<file path="config.mk">
export PLATFORM = ihp-sg13g2
export DESIGN_NAME = uart_transmitter_flat
export DESIGN_NICKNAME = d
export VERILOG_FILES = /design/src/rtl/uart_pkg.sv /design/src/rtl/uart_transmitter_if.sv /design/src/rtl/uart_transmitter.sv /design/src/flat_wrapper.sv
export SDC_FILE = /design/constraint.sdc
export NUM_CORES = 1
export LEC_CHECK = 0
export ABC_AREA = 1
export BUFFER_PORTS_ARGS = -buffer_cell sg13g2_buf_4
export CAP_MARGIN = 20
export CORE_MARGIN = 22
export CORE_UTILIZATION = 57
export DETAILED_ROUTE_END_ITERATION = 7
export HOLD_SLACK_MARGIN = 0.03
export MAX_ROUTING_LAYER = Metal4
export PLACE_DENSITY = 0.81
export SETUP_SLACK_MARGIN = 0.05
export SYNTH_ARGS = -nofsm -noshare
export SYNTH_HDL_FRONTEND = slang
export SYNTH_SLANG_ARGS = --single-unit
</file>
<file path="constraint.sdc">
create_clock -name clk_i -period 1.6 [get_ports clk_i]
set_clock_uncertainty 0.15 [all_clocks]
set_input_delay 0 -clock clk_i [delete_from_list [all_inputs] [get_ports clk_i]]
set_output_delay 0 -clock clk_i [all_outputs]
set_load 0.1 [all_outputs]
</file>
<file path="src/rtl/uart_pkg.sv">
// Shared UART definitions: FSM states, data-width and stop-bit encodings, oversampling factor.
// Reused by the transmitter now and the receiver later; holds no logic of its own.
package uart_pkg;

  localparam int OVERSAMPLE = 16;

  typedef enum logic [2:0] {
    IDLE,
    START,
    DATA,
    PARITY,
    STOP
  } tx_state_t;

  typedef enum logic [1:0] {
    DW_5 = 2'b00,
    DW_6 = 2'b01,
    DW_7 = 2'b10,
    DW_8 = 2'b11
  } data_width_t;

  typedef enum logic {
    STOP_1 = 1'b0,
    STOP_2 = 1'b1
  } stop_bits_t;

  function automatic logic [7:0] data_mask(input data_width_t w);
    logic [7:0] m;
    case (w)
      DW_5:    m = 8'h1F;
      DW_6:    m = 8'h3F;
      DW_7:    m = 8'h7F;
      DW_8:    m = 8'hFF;
      default: m = 8'hFF;
    endcase
    return m;
  endfunction

  // Index of the final data bit: 4 for 5-bit words up to 7 for 8-bit words.
  function automatic logic [2:0] last_bit_idx(input data_width_t w);
    return 3'd4 + {1'b0, w};
  endfunction

endpackage

</file>
<file path="src/rtl/uart_transmitter_if.sv">
// Host/baud-side signal bundle of the UART transmitter; master = host + baud generator, slave = transmitter.
// Handshake is valid/ready; names carry the transmitter-relative _i/_o direction.
interface uart_transmitter_if;

  logic       ov_baud_rt_i;
  logic [7:0] data_i;
  logic [1:0] data_width_i;
  logic       parity_en_i;
  logic       parity_odd_i;
  logic       stop_bits_i;
  logic       tx_valid_i;
  logic       tx_ready_o;
  logic       tx_o;
  logic       busy_o;
  logic       tx_done_o;

  modport master (
    output ov_baud_rt_i, data_i, data_width_i, parity_en_i, parity_odd_i,
           stop_bits_i, tx_valid_i,
    input  tx_ready_o, tx_o, busy_o, tx_done_o
  );

  modport slave (
    input  ov_baud_rt_i, data_i, data_width_i, parity_en_i, parity_odd_i,
           stop_bits_i, tx_valid_i,
    output tx_ready_o, tx_o, busy_o, tx_done_o
  );

endinterface

</file>
<file path="src/rtl/uart_transmitter.sv">
// UART frame sequencer: start, 5-8 data bits LSB first, optional parity, 1-2 stop bits, 16 ov ticks per bit.
// Pin goes low the cycle after handshake; ready only in IDLE, so the host is stalled for the whole frame.
module uart_transmitter
  import uart_pkg::*;
(
  input  logic              clk_i,
  input  logic              rst_n_i,
  uart_transmitter_if.slave bus
);

  localparam logic [3:0] TICK_LAST = 4'(OVERSAMPLE - 1);

  tx_state_t   state_q,    state_d;
  logic [3:0]  tick_cnt_q, tick_cnt_d;
  logic [2:0]  bit_idx_q,  bit_idx_d;
  logic        stop_cnt_q, stop_cnt_d;
  logic [7:0]  shift_q,    shift_d;
  logic        parity_q,   parity_d;
  data_width_t width_q,    width_d;
  logic        par_en_q,   par_en_d;
  stop_bits_t  stop_q,     stop_d;
  logic        tx_q,       tx_d;
  logic        done_q,     done_d;

  logic        handshake;
  logic        bit_end;
  data_width_t in_width;
  logic [7:0]  in_masked;

  assign in_width  = data_width_t'(bus.data_width_i);
  assign in_masked = bus.data_i & data_mask(in_width);
  assign handshake = bus.tx_valid_i & (state_q == IDLE);
  assign bit_end   = bus.ov_baud_rt_i & (state_q != IDLE) & (tick_cnt_q == TICK_LAST);

  always_comb begin
    state_d    = state_q;
    tick_cnt_d = tick_cnt_q;
    bit_idx_d  = bit_idx_q;
    stop_cnt_d = stop_cnt_q;
    shift_d    = shift_q;
    parity_d   = parity_q;
    width_d    = width_q;
    par_en_d   = par_en_q;
    stop_d     = stop_q;
    done_d     = 1'b0;
    tx_d       = 1'b1;

    // Ticks only advance the counter once a frame is underway, so a tick
    // coinciding with the handshake is not counted.
    if ((state_q != IDLE) && bus.ov_baud_rt_i) begin
      tick_cnt_d = tick_cnt_q + 4'd1;
    end

    case (state_q)
      IDLE: begin
        if (handshake) begin
          shift_d    = in_masked;
          parity_d   = (^in_masked) ^ bus.parity_odd_i;
          width_d    = in_width;
          par_en_d   = bus.parity_en_i;
          stop_d     = stop_bits_t'(bus.stop_bits_i);
          tick_cnt_d = 4'd0;
          bit_idx_d  = 3'd0;
          stop_cnt_d = 1'b0;
          state_d    = START;
        end
      end
      START: begin
        if (bit_end) begin
          bit_idx_d = 3'd0;
          state_d   = DATA;
        end
      end
      DATA: begin
        if (bit_end) begin
          shift_d = {1'b0, shift_q[7:1]};
          if (bit_idx_q == last_bit_idx(width_q)) begin
            state_d = par_en_q ? PARITY : STOP;
          end else begin
            bit_idx_d = bit_idx_q + 3'd1;
          end
        end
      end
      PARITY: begin
        if (bit_end) begin
          state_d = STOP;
        end
      end
      STOP: begin
        if (bit_end) begin
          if ((stop_q == STOP_2) && !stop_cnt_q) begin
            stop_cnt_d = 1'b1;
          end else begin
            stop_cnt_d = 1'b0;
            done_d     = 1'b1;
            state_d    = IDLE;
          end
        end
      end
      default: begin
        state_d = IDLE;
      end
    endcase

    // Pin level is decoded from the next state so the registered output
    // lines up with the state it belongs to.
    case (state_d)
      START:   tx_d = 1'b0;
      DATA:    tx_d = shift_d[0];
      PARITY:  tx_d = parity_d;
      default: tx_d = 1'b1;
    endcase
  end

  always_ff @(posedge clk_i or negedge rst_n_i) begin
    if (!rst_n_i) begin
      state_q    <= IDLE;
      tick_cnt_q <= 4'd0;
      bit_idx_q  <= 3'd0;
      stop_cnt_q <= 1'b0;
      shift_q    <= 8'd0;
      parity_q   <= 1'b0;
      width_q    <= DW_8;
      par_en_q   <= 1'b0;
      stop_q     <= STOP_1;
      tx_q       <= 1'b1;
      done_q     <= 1'b0;
    end else begin
      state_q    <= state_d;
      tick_cnt_q <= tick_cnt_d;
      bit_idx_q  <= bit_idx_d;
      stop_cnt_q <= stop_cnt_d;
      shift_q    <= shift_d;
      parity_q   <= parity_d;
      width_q    <= width_d;
      par_en_q   <= par_en_d;
      stop_q     <= stop_d;
      tx_q       <= tx_d;
      done_q     <= done_d;
    end
  end

  assign bus.tx_o       = tx_q;
  assign bus.tx_done_o  = done_q;
  assign bus.tx_ready_o = (state_q == IDLE);
  assign bus.busy_o     = (state_q != IDLE);

endmodule

</file>
<file path="src/flat_wrapper.sv">
// flat-port wrapper written by rule: the top's interface ports become plain ports
module uart_transmitter_flat import uart_pkg::*;
  (clk_i, rst_n_i, bus_ov_baud_rt_i, bus_data_i, bus_data_width_i, bus_parity_en_i, bus_parity_odd_i, bus_stop_bits_i, bus_tx_valid_i, bus_tx_ready_o, bus_tx_o, bus_busy_o, bus_tx_done_o);
  uart_transmitter_if bus_i ();
  input  logic clk_i;
  input  logic rst_n_i;
  input wire logic [$bits(bus_i.ov_baud_rt_i)-1:0] bus_ov_baud_rt_i;
  input wire logic [$bits(bus_i.data_i)-1:0] bus_data_i;
  input wire logic [$bits(bus_i.data_width_i)-1:0] bus_data_width_i;
  input wire logic [$bits(bus_i.parity_en_i)-1:0] bus_parity_en_i;
  input wire logic [$bits(bus_i.parity_odd_i)-1:0] bus_parity_odd_i;
  input wire logic [$bits(bus_i.stop_bits_i)-1:0] bus_stop_bits_i;
  input wire logic [$bits(bus_i.tx_valid_i)-1:0] bus_tx_valid_i;
  output wire logic [$bits(bus_i.tx_ready_o)-1:0] bus_tx_ready_o;
  output wire logic [$bits(bus_i.tx_o)-1:0] bus_tx_o;
  output wire logic [$bits(bus_i.busy_o)-1:0] bus_busy_o;
  output wire logic [$bits(bus_i.tx_done_o)-1:0] bus_tx_done_o;
  assign bus_i.ov_baud_rt_i = bus_ov_baud_rt_i;
  assign bus_i.data_i = bus_data_i;
  assign bus_i.data_width_i = bus_data_width_i;
  assign bus_i.parity_en_i = bus_parity_en_i;
  assign bus_i.parity_odd_i = bus_parity_odd_i;
  assign bus_i.stop_bits_i = bus_stop_bits_i;
  assign bus_i.tx_valid_i = bus_tx_valid_i;
  assign bus_tx_ready_o = bus_i.tx_ready_o;
  assign bus_tx_o = bus_i.tx_o;
  assign bus_busy_o = bus_i.busy_o;
  assign bus_tx_done_o = bus_i.tx_done_o;
  uart_transmitter u_core (.clk_i(clk_i), .rst_n_i(rst_n_i), .bus(bus_i));
endmodule
</file>
* Word-level counts from Yosys, hierarchy flattened
Cells that the tools add are included.
** Word-level totals
- Output and inout bits :: 4
- Register bits after elaboration :: 26
- Input port bits :: 17
** Cells by class
- Equality and inequality tests :: 17
- Bitwise logic cells :: 5
- Reductions and logical operators :: 14
- Muxes and demuxes :: 31
- Add/sub/neg operators :: 3
** Operator list (count)
- $mux 3 :: 12
- $pmux 8 s4 :: 1
- $mux 8 :: 2
- $pmux 8 s2 :: 1
- $pmux 3 s5 :: 1
- $eq 3x2->1 const B :: 4
- $mux 4 :: 3
- $pmux 3 s3 :: 1
- $and 8x8->8 :: 1
- $mux 1 :: 8
- $ne 2x1->1 const B :: 4
- $reduce_xor 8->1 :: 1
- $eq 3x1->1 const B :: 2
- $reduce_and 3->1 :: 2
- $reduce_bool 3->1 :: 2
- $reduce_and 5->1 :: 1
- $add 4x1->4 const B :: 1
- $eq 2x2->1 const B :: 2
- $eq 4x4->1 const B :: 1
- $reduce_bool 2->1 :: 2
- $add 3x1->3 const B :: 1
- $add 3x2->3 const A :: 1
- $and 1x1->1 :: 3
- $eq 3x3->1 :: 1
- 11 further kinds :: 12

* Longest topological paths before layout
Gate-level depths: netlist of the first run.
- Depth in word-level cells :: 8
- Mapped depth :: 12

* Least setup slack after synthesis of the first run
No wires, ideal clock.
- Path type :: flip-flop to flip-flop
- Start point :: register u_core.state_q[1]
- End point :: register u_core.tx_q (netlist: u_core.bus.tx_o)
- Stages on the path, launching flop included :: 11
- Path slack :: 0.058 ns
- Clock period less this slack :: 1.542 ns
- Arrival time :: 1.276 ns
- Cells stage by stage :: dfrbpq_1 inv_4 nand2_2 nand4_1 nor3_2 nand3_1 nand2_2 nor2b_1 nor2b_2 nand2_1 nand2_2
** On the way
- Cells in the longest elaborated chain, start to end :: 7
** RTL lines
- from (decl) :: RTL line uart_transmitter.sv:13 : tx_state_t state_q, state_d;
- from (signal assigned) :: RTL line uart_transmitter.sv:129 : state_q <= state_d;
- $reduce_bool 3->1 (*)
- named net bus_busy_o :: RTL line flat_wrapper.sv:16 : output wire logic [$bits(bus_i.busy_o)-1:0] bus_busy_o;
- $and 1x1->1 (*) (2 in series) :: RTL line uart_transmitter.sv:33 : assign bit_end = bus.ov_baud_rt_i & (state_q != IDLE) & (tick_cnt_q == TICK_LAST);
- $mux 3 (on tied branches)
- $pmux 3 s5 :: RTL line uart_transmitter.sv:54 : case (state_q)
- $eq 3x2->1 / $eq 3x1->1 (equally long branches) :: RTL line uart_transmitter.sv:107 : case (state_d)
- $pmux 1 s3 (*) :: RTL line uart_transmitter.sv:107
- to (signal assigned) :: RTL line uart_transmitter.sv:138 : tx_q <= tx_d;
- to (decl) :: RTL line uart_transmitter.sv:22 : logic tx_q, tx_d;
The timed path passes the listed nets; every way through them passes the cells marked *. The select of a mux whose other input is x is not followed.
A chain may end at the register's enable or synchronous reset.

* Final worst setup path of the first run
- Start point :: register u_core.state_q[2]
- End point :: register u_core.shift_q[2]
** On the way
- Cells in the longest elaborated chain, start to end :: 5
** RTL lines
- $reduce_bool 3->1 :: RTL line uart_transmitter.sv:33
- $and 1x1->1 (2 in series) :: RTL line uart_transmitter.sv:33
- $ne 2x1->1 (no source line)
- $reduce_and 3->1 (no source line)
- to (signal assigned) :: RTL line uart_transmitter.sv:133 : shift_q <= shift_d;
- to (decl) :: RTL line uart_transmitter.sv:17 : logic [7:0] shift_q, shift_d;
Several ways; a longest one is shown, not always the timed one.

==> results of run 1 <==
-- worst min-delay path: stages --
cell	delay (ns)
sg13g2_buf_4	0.06
sg13g2_xnor2_1	0.10
sg13g2_xnor2_1	0.10
sg13g2_nand2_1	0.06
sg13g2_nand3_1	0.05
sg13g2_nand2_1	0.08
-- through the flow --
step,area (um2),cells
after floorplan,2547,175
after global placement,2881,201
after detailed placement,2881,201
after CTS,3182,223
after global routing,3221,225
final,3221,225
-- where the power goes --
part | internal, mW | switching (mW) | total (mW)
logic | 0.285 | 0.428 | 0.713
registers | 1.22 | 0.0925 | 1.31
clock network | 0.0666 | 0.130 | 0.197
total | 1.57 | 0.651 | 2.22
-- kinds of logic after synthesis --
logic type | after synthesis | share of synthesized area, %
simple gates | 89 | 29.13
compound gates | 25 | 9.395
buf+inv | 25 | 5.770
xor+xnor | 10 | 5.698
flops | 26 | 50.00
-- cells in the mapped netlist --
| master | n | share of area, % |
|---|---|---|
| sg13g2_a21o_1 | 1 | 0.50 |
| sg13g2_a21oi_1 | 8 | 2.8 |
| sg13g2_a22oi_1 | 5 | 2.1 |
| sg13g2_buf_1 | 2 | 0.57 |
| sg13g2_dfrbpq_1 | 26 | 50 |
| sg13g2_inv_1 | 21 | 4.5 |
| sg13g2_inv_2 | 1 | 0.28 |
| sg13g2_inv_4 | 1 | 0.43 |
| sg13g2_nand2_1 | 31 | 8.8 |
| sg13g2_nand2_2 | 8 | 3.4 |
| sg13g2_nand2b_1 | 2 | 0.71 |
| sg13g2_nand3_1 | 13 | 4.6 |
| sg13g2_nand4_1 | 1 | 0.43 |
| sg13g2_nor2_1 | 21 | 6.0 |
| sg13g2_nor2_2 | 1 | 0.43 |
| sg13g2_nor2b_1 | 5 | 1.8 |
| sg13g2_nor2b_2 | 1 | 0.50 |
| sg13g2_nor3_1 | 5 | 1.8 |
| sg13g2_nor3_2 | 1 | 0.64 |
| sg13g2_o21ai_1 | 11 | 3.9 |
| sg13g2_xnor2_1 | 7 | 4.0 |
| sg13g2_xor2_1 | 3 | 1.7 |
-- area by class of cell --
type | count | share of cell area [%]
Clock inverter | 2 | 0.3380
Multi-Input combinational cell | 124 | 35.38
Inverter | 23 | 4.113
Sequential cell | 26 | 39.61
Clock buffer | 5 | 1.408
Timing Repair Buffer | 45 | 19.15
-- registers in the layout (all words and copies together) (netlist names) --
signal	flops
u_core.tick_cnt_q	4
u_core.par_en_q	1
u_core.bit_idx_q	3
u_core.shift_q	8
u_core.stop_q	1
u_core.state_q	3
u_core.bus.tx_done_o	1
u_core.parity_q	1
u_core.bus.tx_o	1
u_core.width_q	2
u_core.stop_cnt_q	1
-- per-layer routing --
layer	vias to the layer above	global-route usage (%)	wire, um
Metal5	-	-	0
Metal4	0	0	139
Metal1	679	-	-
Metal2	579	16.57	2832
Metal3	27	7.432	1800
-- path summary, 6_finish.rpt --
| path | slack (ns) | depth (start not counted) | endpoint |
|---|---|---|---|
| setup / recovery | 0.16 | 9 | u_core.shift_q[2]$_DFFE_PN0P_ |
| hold / removal | 0.15 | 6 | u_core.parity_q$_DFF_PN0_ |
| setup reg to reg | 0.16 | 9 | u_core.shift_q[2]$_DFFE_PN0P_ |
| hold reg to reg | 0.17 | 2 | u_core.stop_q$_DFFE_PN0P_ |
| max in group asynchronous | 0.80 | 3 | u_core.bus.tx_o$_DFF_PN1_ |
| min in group asynchronous | 0.20 | 2 | u_core.stop_q$_DFFE_PN0P_ |
-- what timing repair did --
| action | in CTS | in global routing |
|---|---|---|
| setup endpoints to repair | 0 | 6 |
| setup buffers | 0 | 2 |
| resized for setup | 0 | 5 |
| hold endpoints to repair | 21 | 0 |
| hold buffers | 15 | 0 |
==> summary.txt, run 1 <==
Sum Neg Setup Slack: 0 ns
Synth-to-layout area growth: 26.42%
Minimum setup slack in the final design: 0.1630 ns
Area of all sequential standard cells: 1276 um2
Final hold violation count: 0
Worst max-slew margin expressed relative to the limit: 90.60%
HPWL after detailed placement: 3.535 mm
Capturing element type of the critical path: register
Minimum clock period: 1.437 ns
Aggregate global routing overflow: 0
Setup-failing EPs final: 0
First-pass iteration count of the detailed router: 4
Total power draw: 2.225 mW
Count of buffering cells on the critical path with inverters included: 1
I/O pin count: 21
Largest vdd supply drop: 5525 uV
Cell family with the largest share of critical-path delay: simple AND/OR/NAND/NOR gates
Setup crit start kind: register
Slowest cell on the critical path: sg13g2_dfrbpq_1
ANT cells: 0
FP Rows: 17
Initial Util: 59.42%
Clock latency of the later-clocked register in the worst-skew pair: 0.21 ns
GRT Total Usage: 7.943%
Maximum buffer depth of the clock tree: 2
CTS H-tree depth: 2
Total number of nets in the final design: 242
Max-fanout violation count: 0
Final standard cell utilization of the core: 75.12%
Total CTS buffers: 5
Drt initial violations: 92
Die width: 110.9 um
Global-route wire length before repair: 7.740 mm
Data arrival time of the critical path: 1.38 ns
Leading cell type in the layout, fill and taps excluded: sg13g2_nand2_1
Class of the tightest hold or removal check: in2reg
Proportion of layout cells with a drive suffix above 1: 19.56%
Run status: finished, final reports clean
Reported leakage power: 86.32 nW
Clk sink count: 26
# port buffers: 20
Area of combinational cells with multiple inputs: 1139 um2
Number of remaining DRC errors: 0
Transition at the pin with the smallest max-transition slack: 0.2357 ns
Yosys warns: 1
Hold Path Origin: bus_parity_odd_i
Most prevalent standard cell on the critical path: sg13g2_nand2_2
Required time of the worst setup path: 1.55 ns
Vert. Die Dim: 110.9 um
P per Cell Area: 690.7 nW/um2
Area enclosed by the die boundary: 12290 um2
WL final: 4.773 mm
Number of instances in the synthesized netlist: 175
Pin count of the biggest net entering global routing: 9
Fraction of the yosys area taken by sequential cells: 50.00%
Hold Worst Slack: 0.1462 ns
Classification of the worst setup path: reg2reg
Per-instance average area after synthesis: 14.56 um2
Post-Synthesis Net Count: 192
Max-capacitance violation count: 0
Number of library cell types mapped by synthesis: 22
Count of state elements after synthesis: 26
Clock slew at reported path FFs: 0.07 ns
Per-cell routed wire length: 21.21 um
Maximum fanout encountered on the critical timing path: 7
Number of fillers in the final layout: 201
Startpoint of the most critical setup path: u_core.state_q[2]$_DFF_PN0_
Post-synthesis instance area: 2547 um2
R2r startpoint: u_core.state_q[2]$_DFF_PN0_
Crit share post-route: 89.81%
Vias after detailed routing: 1285
Setup WS pre-CTS: 0.1556 ns
TritonCTS clock tree: built
Routed vias/inst: 5.711
Delay of the slowest critical-path stage: 0.22 ns
Final estimated routing congestion in global placement: 0.5819
Setup repair after global routing missed its margin: yes
Vias in the first global route: 1278
Std-Cell Core Area: 4287 um2
Number of pins with negative max-slew slack in the final report: 0
Max Fclk: 695.9 MHz
Ordered cell list for the critical path: nor2_2, nand2_2, nand4_1, nor3_2, nand2_2, inv_2, nor2_1, a22oi_1, o21ai_1
Number of antenna violations at the first check in global routing: 0
Routed Antenna Nets: 0
Most used cells in the layout excluding fill and tap cells: sg13g2_nand2_1 (30), sg13g2_dfrbpq_1 (25), sg13g2_inv_1 (23)
Tapcell Cnt: 0
Cell at the root of the clock tree: sg13g2_buf_2
Note: power is estimated with default switching activity, not from simulation.
==> run 2, diff against run 1 <==
--- a/config.mk
+++ b/config.mk
@@ -8,12 +8,14 @@
 export ABC_AREA = 1
 export BUFFER_PORTS_ARGS = -buffer_cell sg13g2_buf_4
 export CAP_MARGIN = 20
+export CELL_PAD_IN_SITES_DETAIL_PLACEMENT = 1
+export CELL_PAD_IN_SITES_GLOBAL_PLACEMENT = 2
 export CORE_MARGIN = 22
-export CORE_UTILIZATION = 57
+export CORE_UTILIZATION = 36
 export DETAILED_ROUTE_END_ITERATION = 7
 export HOLD_SLACK_MARGIN = 0.03
 export MAX_ROUTING_LAYER = Metal4
-export PLACE_DENSITY = 0.81
+export PLACE_DENSITY_LB_ADDON = 0.1
 export SETUP_SLACK_MARGIN = 0.05
 export SYNTH_ARGS = -nofsm -noshare
 export SYNTH_HDL_FRONTEND = slang
==> summary.txt, run 2 (synthesized netlist as in run 1, its figures left out) <==
Run status: finished, final reports clean
Maximum buffer depth of the clock tree: 2 (unchanged)
Initial Util: 36.47% (-23 points)
I/O pin count: 21 (unchanged)
Per-cell routed wire length: 22.62 um (+6.6%)
Setup-failing EPs final: 0 (unchanged)
Combinational share of power: 30.8% (-1.2 points)
Reported leakage power: 231.1 nW (+170%)
Setup crit start kind: register
Final estimated routing congestion in global placement: 0.5789 (-0.52%)
Clk sink count: 26 (unchanged)
Largest Register: u_core.shift_q
Required time of the worst setup path: 1.54 ns (about the same)
GRT Total Usage: 6.428% (-1.5 points)
Pin count of the biggest net entering global routing: 9 (unchanged)
Transition at the pin with the smallest max-transition slack: 0.2349 ns (-0.0008254 ns)
CTS H-tree depth: 2 (unchanged)
Routed Antenna Nets: 0 (unchanged)
Number of fillers in the final layout: 499 (+150%)
Final hold violation count: 0 (unchanged)
Area enclosed by the die boundary: 16410 um2 (+34%)
ANT cells: 0 (unchanged)
Slack of the worst reg-to-reg path: 0.18 ns (+0.02 ns)
Maximum fanout encountered on the critical timing path: 4 (-3)
Cell area after placement: 2890 um2 (+0.31%)
Cell at the root of the clock tree: sg13g2_buf_4
Number of pins with negative max-slew slack in the final report: 0 (unchanged)
Reg power frac: 57.6% (-1.5 points)
Routed vias/inst: 5.526 (-3.2%)
Metal3 routed wirelength: 2.090 mm (+16%)
# port buffers: 20 (unchanged)
Classification of the worst setup path: reg2reg
Tapcell Cnt: 0 (unchanged)
Startpoint of the most critical setup path: u_core.state_q[2]$_DFF_PN0_
Routed wire length on Metal4: 27 um (-81%)
Total CTS buffers: 5 (unchanged)
Pint: 1.630 mW (+3.6%)
Top sig layer: Metal4
Capturing element type of the critical path: register
WL final: 5.158 mm (+8.1%)
Max-fanout violation count: 0 (unchanged)
Most used cells in the layout excluding fill and tap cells: sg13g2_nand2_1 (31), sg13g2_buf_4 (26), sg13g2_inv_1 (23), sg13g2_dfrbpq_1 (23), sg13g2_nor2_1 (20)
HPWL after detailed placement: 4.028 mm (+14%)
Vias in the first global route: 1361 (+6.5%)
Number of antenna violations at the first check in global routing: 0 (unchanged)
Length of routed wiring on Metal2: 3.040 mm (+7.3%)
Std-Cell Core Area: 6985 um2 (+63%)
Max Fclk: 703.4 MHz (+1.1%)
TritonCTS clock tree: built
Number of remaining DRC errors: 0 (unchanged)
Setup repair after global routing missed its margin: no
Vert. Die Dim: 128.1 um (+16%)
P per Cell Area: 700.9 nW/um2 (+1.5%)
R2r startpoint: u_core.state_q[2]$_DFF_PN0_
Crit share post-route: 88.85% (-0.96 points)
Worst max-slew margin expressed relative to the limit: 90.63% (about the same)
Die width: 128.1 um (+16%)
FP Rows: 22 (+5)
Max FFs per register: 8 (unchanged)
Global-route wire length before repair: 8.251 mm (+6.6%)
Clk network pwr share: 11.6% (+2.8 points)
Class of the tightest hold or removal check: reg2reg
Share of total power consumed by net switching: 28.83% (-0.43 points)
Data arrival time of the critical path: 1.36 ns (-0.02 ns)
Total power draw: 2.290 mW (+3.0%)
Vias after detailed routing: 1260 (-1.9%)
Switching power summed over all nets: 660.2 uW (+1.4%)
Hold Worst Slack: 0.1509 ns (+0.004700 ns)
Top Registers: u_core.shift_q x8, u_core.tick_cnt_q x4
Leading cell type in the layout, fill and taps excluded: sg13g2_nand2_1
Minimum setup slack in the final design: 0.1784 ns (+0.01543 ns)
Sum Neg Setup Slack: 0 ns (unchanged)
Capturing point of the worst reg2reg path: u_core.bus.tx_o$_DFF_PN1_
Proportion of layout cells with a drive suffix above 1: 20.18% (+0.62 points)
Largest vdd supply drop: 5073 uV (-8.2%)
Minimum clock period: 1.422 ns (-0.01543 ns)
Synth-to-layout area growth: 28.28%
First-pass iteration count of the detailed router: 4 (unchanged)
Max-capacitance violation count: 0 (unchanged)
Aggregate global routing overflow: 0 (unchanged)
Clock slew at reported path FFs: 0.05 ns (-0.02 ns)
Clock latency of the later-clocked register in the worst-skew pair: 0.20 ns (about the same)
Drt initial violations: 53 (-42%)
Setup WS pre-CTS: 0.04308 ns (-0.1125 ns)
Worst R2R Path Depth: 10 (+1)
Area of all placed cells without fillers: 3268 um2 (+1.5%)
Total number of nets in the final design: 245 (+1.2%)
Endpoint of the worst setup timing path: u_core.bus.tx_o$_DFF_PN1_
-- run 2: worst min path at each step --
stage                                        startpoint                            end  slack, ns  cells past startpoint
final                     u_core.shift_q[7]$_DFFE_PN0P_  u_core.shift_q[7]$_DFFE_PN0P_       0.15                      2
after global routing      u_core.shift_q[1]$_DFFE_PN0P_  u_core.shift_q[1]$_DFFE_PN0P_       0.18                      2
after CTS                 u_core.shift_q[7]$_DFFE_PN0P_  u_core.shift_q[7]$_DFFE_PN0P_       0.15                      2
after detailed placement            bus_data_width_i[1]  u_core.width_q[1]$_DFFE_PN1P_       0.02                      2
after global placement              bus_data_width_i[0]  u_core.width_q[0]$_DFFE_PN1P_       0.01                      2
after floorplan                     bus_data_width_i[1]  u_core.width_q[1]$_DFFE_PN1P_      -0.08                      1
-- run 2: cell type report --
class | instances | area, um2 | share of cell area [%]
Sequential cell | 26 | 1279 | 39.14
Multi-Input combinational cell | 124 | 1130 | 34.59
Timing Repair Buffer | 48 | 642.3 | 19.66
Inverter | 23 | 132.5 | 4.053
Clock buffer | 5 | 72.58 | 2.221
Clock inverter | 2 | 10.89 | 0.3331
-- run 2: per-stage QoR --
step | std cells | util (%)
2_1_floorplan | 175 | -
3_3_place_gp | 202 | 41.38
3_5_place_dp | 202 | 41.38
4_1_cts | 227 | 46.49
5_1_grt | 228 | 46.78
6_report | 228 | 46.78
-- run 2: critical path, stage by stage, from the launching register on --
cell	delay [ns]
sg13g2_dfrbpq_2	0.21
sg13g2_nor2_2	0.05
sg13g2_nand2_2	0.05
sg13g2_nand4_1	0.08
sg13g2_buf_2	0.11
sg13g2_nor2_1	0.10
sg13g2_nand2_1	0.15
sg13g2_a21oi_1	0.16
sg13g2_nor2b_2	0.14
sg13g2_nand2_1	0.07
sg13g2_nand2_2	0.03
-- run 2: routing by layer --
metal	global-route usage [%]	vias up
Metal3	6.707	11
Metal2	12.49	560
Metal1	-	689
Metal4	0	0
Metal5	-	-
-- run 2: power by group through the flow --
stage / sequential [mW] / clock, mW / combinational [mW]
3_3_place_gp: 1.32 / 0 / 0.656
3_5_place_dp: 1.33 / 0 / 0.676
6_report: 1.32 / 0.266 / 0.705
5_1_grt: 1.33 / 0.295 / 0.788
4_1_cts: 1.32 / 0.278 / 0.709
2_1_floorplan: 1.30 / 0 / 0.502
-- run 2: timing repair --
| item | in CTS | in global routing |
|---|---|---|
| endpoints found under the setup margin | 1 | 11 |
| resized for setup | 0 | 5 |
| hold buffers | 15 | 0 |
| pin swaps | 2 | 1 |
| setup buffers | 3 | 1 |
| endpoints found under the hold margin | 23 | 0 |
==> run 3, diff against run 2 <==
--- a/config.mk
+++ b/config.mk
@@ -6,13 +6,13 @@
 export NUM_CORES = 1
 export LEC_CHECK = 0
 export ABC_AREA = 1
-export BUFFER_PORTS_ARGS = -buffer_cell sg13g2_buf_4
 export CAP_MARGIN = 20
 export CELL_PAD_IN_SITES_DETAIL_PLACEMENT = 1
 export CELL_PAD_IN_SITES_GLOBAL_PLACEMENT = 2
 export CORE_MARGIN = 22
-export CORE_UTILIZATION = 36
+export CORE_UTILIZATION = 39
 export DETAILED_ROUTE_END_ITERATION = 7
+export DONT_BUFFER_PORTS = 1
 export HOLD_SLACK_MARGIN = 0.03
 export MAX_ROUTING_LAYER = Metal4
 export PLACE_DENSITY_LB_ADDON = 0.1
==> summary.txt, run 3 (synthesized netlist as in run 1, its figures left out) <==
Run status: finished, final reports clean
Cell at the root of the clock tree: sg13g2_buf_4
Number of remaining DRC errors: 0 (unchanged)
Transition at the pin with the smallest max-transition slack: 0.4518 ns (+0.2169 ns)
Slack of the worst reg-to-reg path: 0.15 ns (-0.03 ns)
WL final: 5.019 mm (-2.7%)
P per Cell Area: 746.6 nW/um2 (+6.5%)
Count of buffering cells on the critical path with inverters included: 3 (+2)
Setup-failing EPs final: 0 (unchanged)
Leading cell type in the layout, fill and taps excluded: sg13g2_nand2_1
Die width: 124.8 um (-2.6%)
HPWL after detailed placement: 3.590 mm (-11%)
Class of the tightest hold or removal check: in2reg
Final estimated routing congestion in global placement: 0.5952 (+2.8%)
FP Rows: 21 (-4.5%)
Clk network pwr share: 12.0% (+0.4 points)
I/O pin count: 21 (unchanged)
Top Registers: u_core.shift_q x8, u_core.tick_cnt_q x4
Most used cells in the layout excluding fill and tap cells: sg13g2_nand2_1 (30), sg13g2_dfrbpq_1 (26), sg13g2_inv_1 (23)
Vias after detailed routing: 1240 (-1.6%)
Proportion of layout cells with a drive suffix above 1: 10.85% (-9.3 points)
Setup crit start kind: register
Cell area after placement: 2578 um2 (-11%)
Aggregate global routing overflow: 0 (unchanged)
Sum Neg Setup Slack: 0 ns (unchanged)
ANT cells: 0 (unchanged)
GRT Total Usage: 6.487% (+0.059 points)
Max FFs per register: 8 (unchanged)
Capture endpoint of the worst hold path: u_core.parity_q$_DFF_PN0_
Data arrival time of the critical path: 1.39 ns (+0.03 ns)
Global-route wire length before repair: 8.136 mm (-1.4%)
Reported leakage power: 204.8 nW (-11%)
Clock latency of the later-clocked register in the worst-skew pair: 0.20 ns (about the same)
Combinational share of power: 29.5% (-1.3 points)
Drt initial violations: 31 (-42%)
Maximum fanout encountered on the critical timing path: 4 (unchanged)
Synth-to-layout area growth: 17.88%
Largest Register: u_core.shift_q
Slowest cell on the critical path: sg13g2_dfrbpq_1
Clock slew at reported path FFs: 0.05 ns (about the same)
Max Fclk: 688.3 MHz (-2.1%)
Ordered cell list for the critical path: inv_4, nand2_2, nand4_1, nor3_2, buf_1, nand3_1, buf_4, nand2_2, nor2b_1, nor2b_2, nand2_1, nand2_2
# port buffers: 0 (-100%)
Area enclosed by the die boundary: 15580 um2 (-5.1%)
Vias in the first global route: 1322 (-2.9%)
Number of pins with negative max-slew slack in the final report: 0 (unchanged)
Most prevalent standard cell on the critical path: sg13g2_nand2_2
Crit share post-route: 90.80% (+2.0 points)
Worst max-slew margin expressed relative to the limit: 81.98% (-8.7 points)
Capturing point of the worst reg2reg path: u_core.bus.tx_o$_DFF_PN1_
Vert. Die Dim: 124.8 um (-2.6%)
Worst hold path depth: 5 (+3)
Number of antenna violations at the first check in global routing: 0 (unchanged)
Share of total power consumed by net switching: 29.00% (+0.17 points)
Reg power frac: 58.5% (+0.9 points)
Initial Util: 39.80% (+3.3 points)
Area of all placed cells without fillers: 3003 um2 (-8.1%)
Pin count of the biggest net entering global routing: 27 (+18)
Tapcell Cnt: 0 (unchanged)
Routed Antenna Nets: 0 (unchanged)
Delay of the slowest critical-path stage: 0.25 ns (+0.04 ns)
Minimum clock period: 1.453 ns (+0.03121 ns)
Total power draw: 2.242 mW (-2.1%)
TritonCTS clock tree: built
Maximum buffer depth of the clock tree: 2 (unchanged)
First-pass iteration count of the detailed router: 4 (unchanged)
Cell family with the largest share of critical-path delay: simple AND/OR/NAND/NOR gates
Worst R2R Path Depth: 12 (+2)
Total number of nets in the final design: 229 (-6.5%)
Setup repair after global routing missed its margin: no
Hold Worst Slack: 0.07766 ns (-0.07320 ns)
Largest vdd supply drop: 4081 uV (-20%)
Classification of the worst setup path: reg2reg
R2r startpoint: u_core.state_q[1]$_DFF_PN0_
Std-Cell Core Area: 6401 um2 (-8.4%)
Max-fanout violation count: 0 (unchanged)
Switching power summed over all nets: 650.2 uW (-1.5%)
Per-cell routed wire length: 23.67 um (+4.6%)
Pint: 1.592 mW (-2.3%)
Clk sink count: 26 (unchanged)
Max-capacitance violation count: 0 (unchanged)
CTS H-tree depth: 2 (unchanged)
Capturing element type of the critical path: register
Hold Path Origin: bus_data_i[6]
Required time of the worst setup path: 1.54 ns (about the same)
Total CTS buffers: 5 (unchanged)
Final hold violation count: 0 (unchanged)
Routed vias/inst: 5.849 (+5.8%)
[run 3: repair_timing]
| action | CTS | global route |
|---|---|---|
| gates cloned | 0 | 0 |
| hold buffers | 15 | 0 |
| hold endpoints to repair | 46 | 0 |
| gates resized for setup | 0 | 2 |
| setup buffers | 3 | 3 |
| endpoints found under the setup margin | 2 | 11 |
| pin swaps | 2 | 1 |
[run 3: area by class of cell]
type                       instances  area [um2]
inverter                          23       132.5
sequential                        26        1274
fill                             468        3398
timing repair buffer              32       379.2
clock buffer                       5       72.58
clock inverter                     2       10.89
multi-input combinational        124        1134
[run 3: metrics by stage]
step / setup slack [ns] / util, % / instances
CTS: 0.08933 / 45.89 / 204
global route: 0.04345 / 46.91 / 212
floorplan: 0.05829 / - / 175
global placement: 0.1145 / 40.28 / 179
detailed placement: 0.04033 / 40.28 / 179
finish: 0.1472 / 46.91 / 212
[run 3: routing by layer]
layer	vias up	GRT usage [%]	routed length, um
Metal5	-	-	0
Metal4	0	0	8
Metal2	579	12.01	2824
Metal3	4	7.211	2186
Metal1	657	-	-
[run 3: worst register-to-register path, stage delays in order, from the launching register on]
cell and delay [ns]:
sg13g2_dfrbpq_1 0.25, sg13g2_inv_4 0.05, sg13g2_nand2_2 0.04, sg13g2_nand4_1 0.14, sg13g2_nor3_2 0.19, sg13g2_buf_1 0.12
sg13g2_nand3_1 0.08, sg13g2_buf_4 0.11, sg13g2_nand2_2 0.04, sg13g2_nor2b_1 0.05, sg13g2_nor2b_2 0.05, sg13g2_nand2_1 0.06
sg13g2_nand2_2 0.03
[run 3: power by group through the flow]
stage	Sequential (mW)	Clock [mW]	Combinational [mW]
after floorplan	1.30	0	0.502
after global placement	1.32	0	0.603
after detailed placement	1.33	0	0.613
after CTS	1.31	0.273	0.653
after global routing	1.33	0.293	0.749
final	1.31	0.268	0.661
[run 3: how the worst max path moves through the flow]
stage / startpoint / endpoint / cells after the start
after floorplan: u_core.state_q[1]$_DFF_PN0_ / u_core.bus.tx_o$_DFF_PN1_ / 10
after global placement: u_core.state_q[1]$_DFF_PN0_ / u_core.bus.tx_o$_DFF_PN1_ / 10
after detailed placement: u_core.state_q[1]$_DFF_PN0_ / u_core.bus.tx_o$_DFF_PN1_ / 10
after CTS: u_core.state_q[1]$_DFF_PN0_ / u_core.bit_idx_q[1]$_DFFE_PN0P_ / 9
after global routing: u_core.state_q[1]$_DFF_PN0_ / u_core.bus.tx_o$_DFF_PN1_ / 12
final: u_core.state_q[1]$_DFF_PN0_ / u_core.bus.tx_o$_DFF_PN1_ / 12
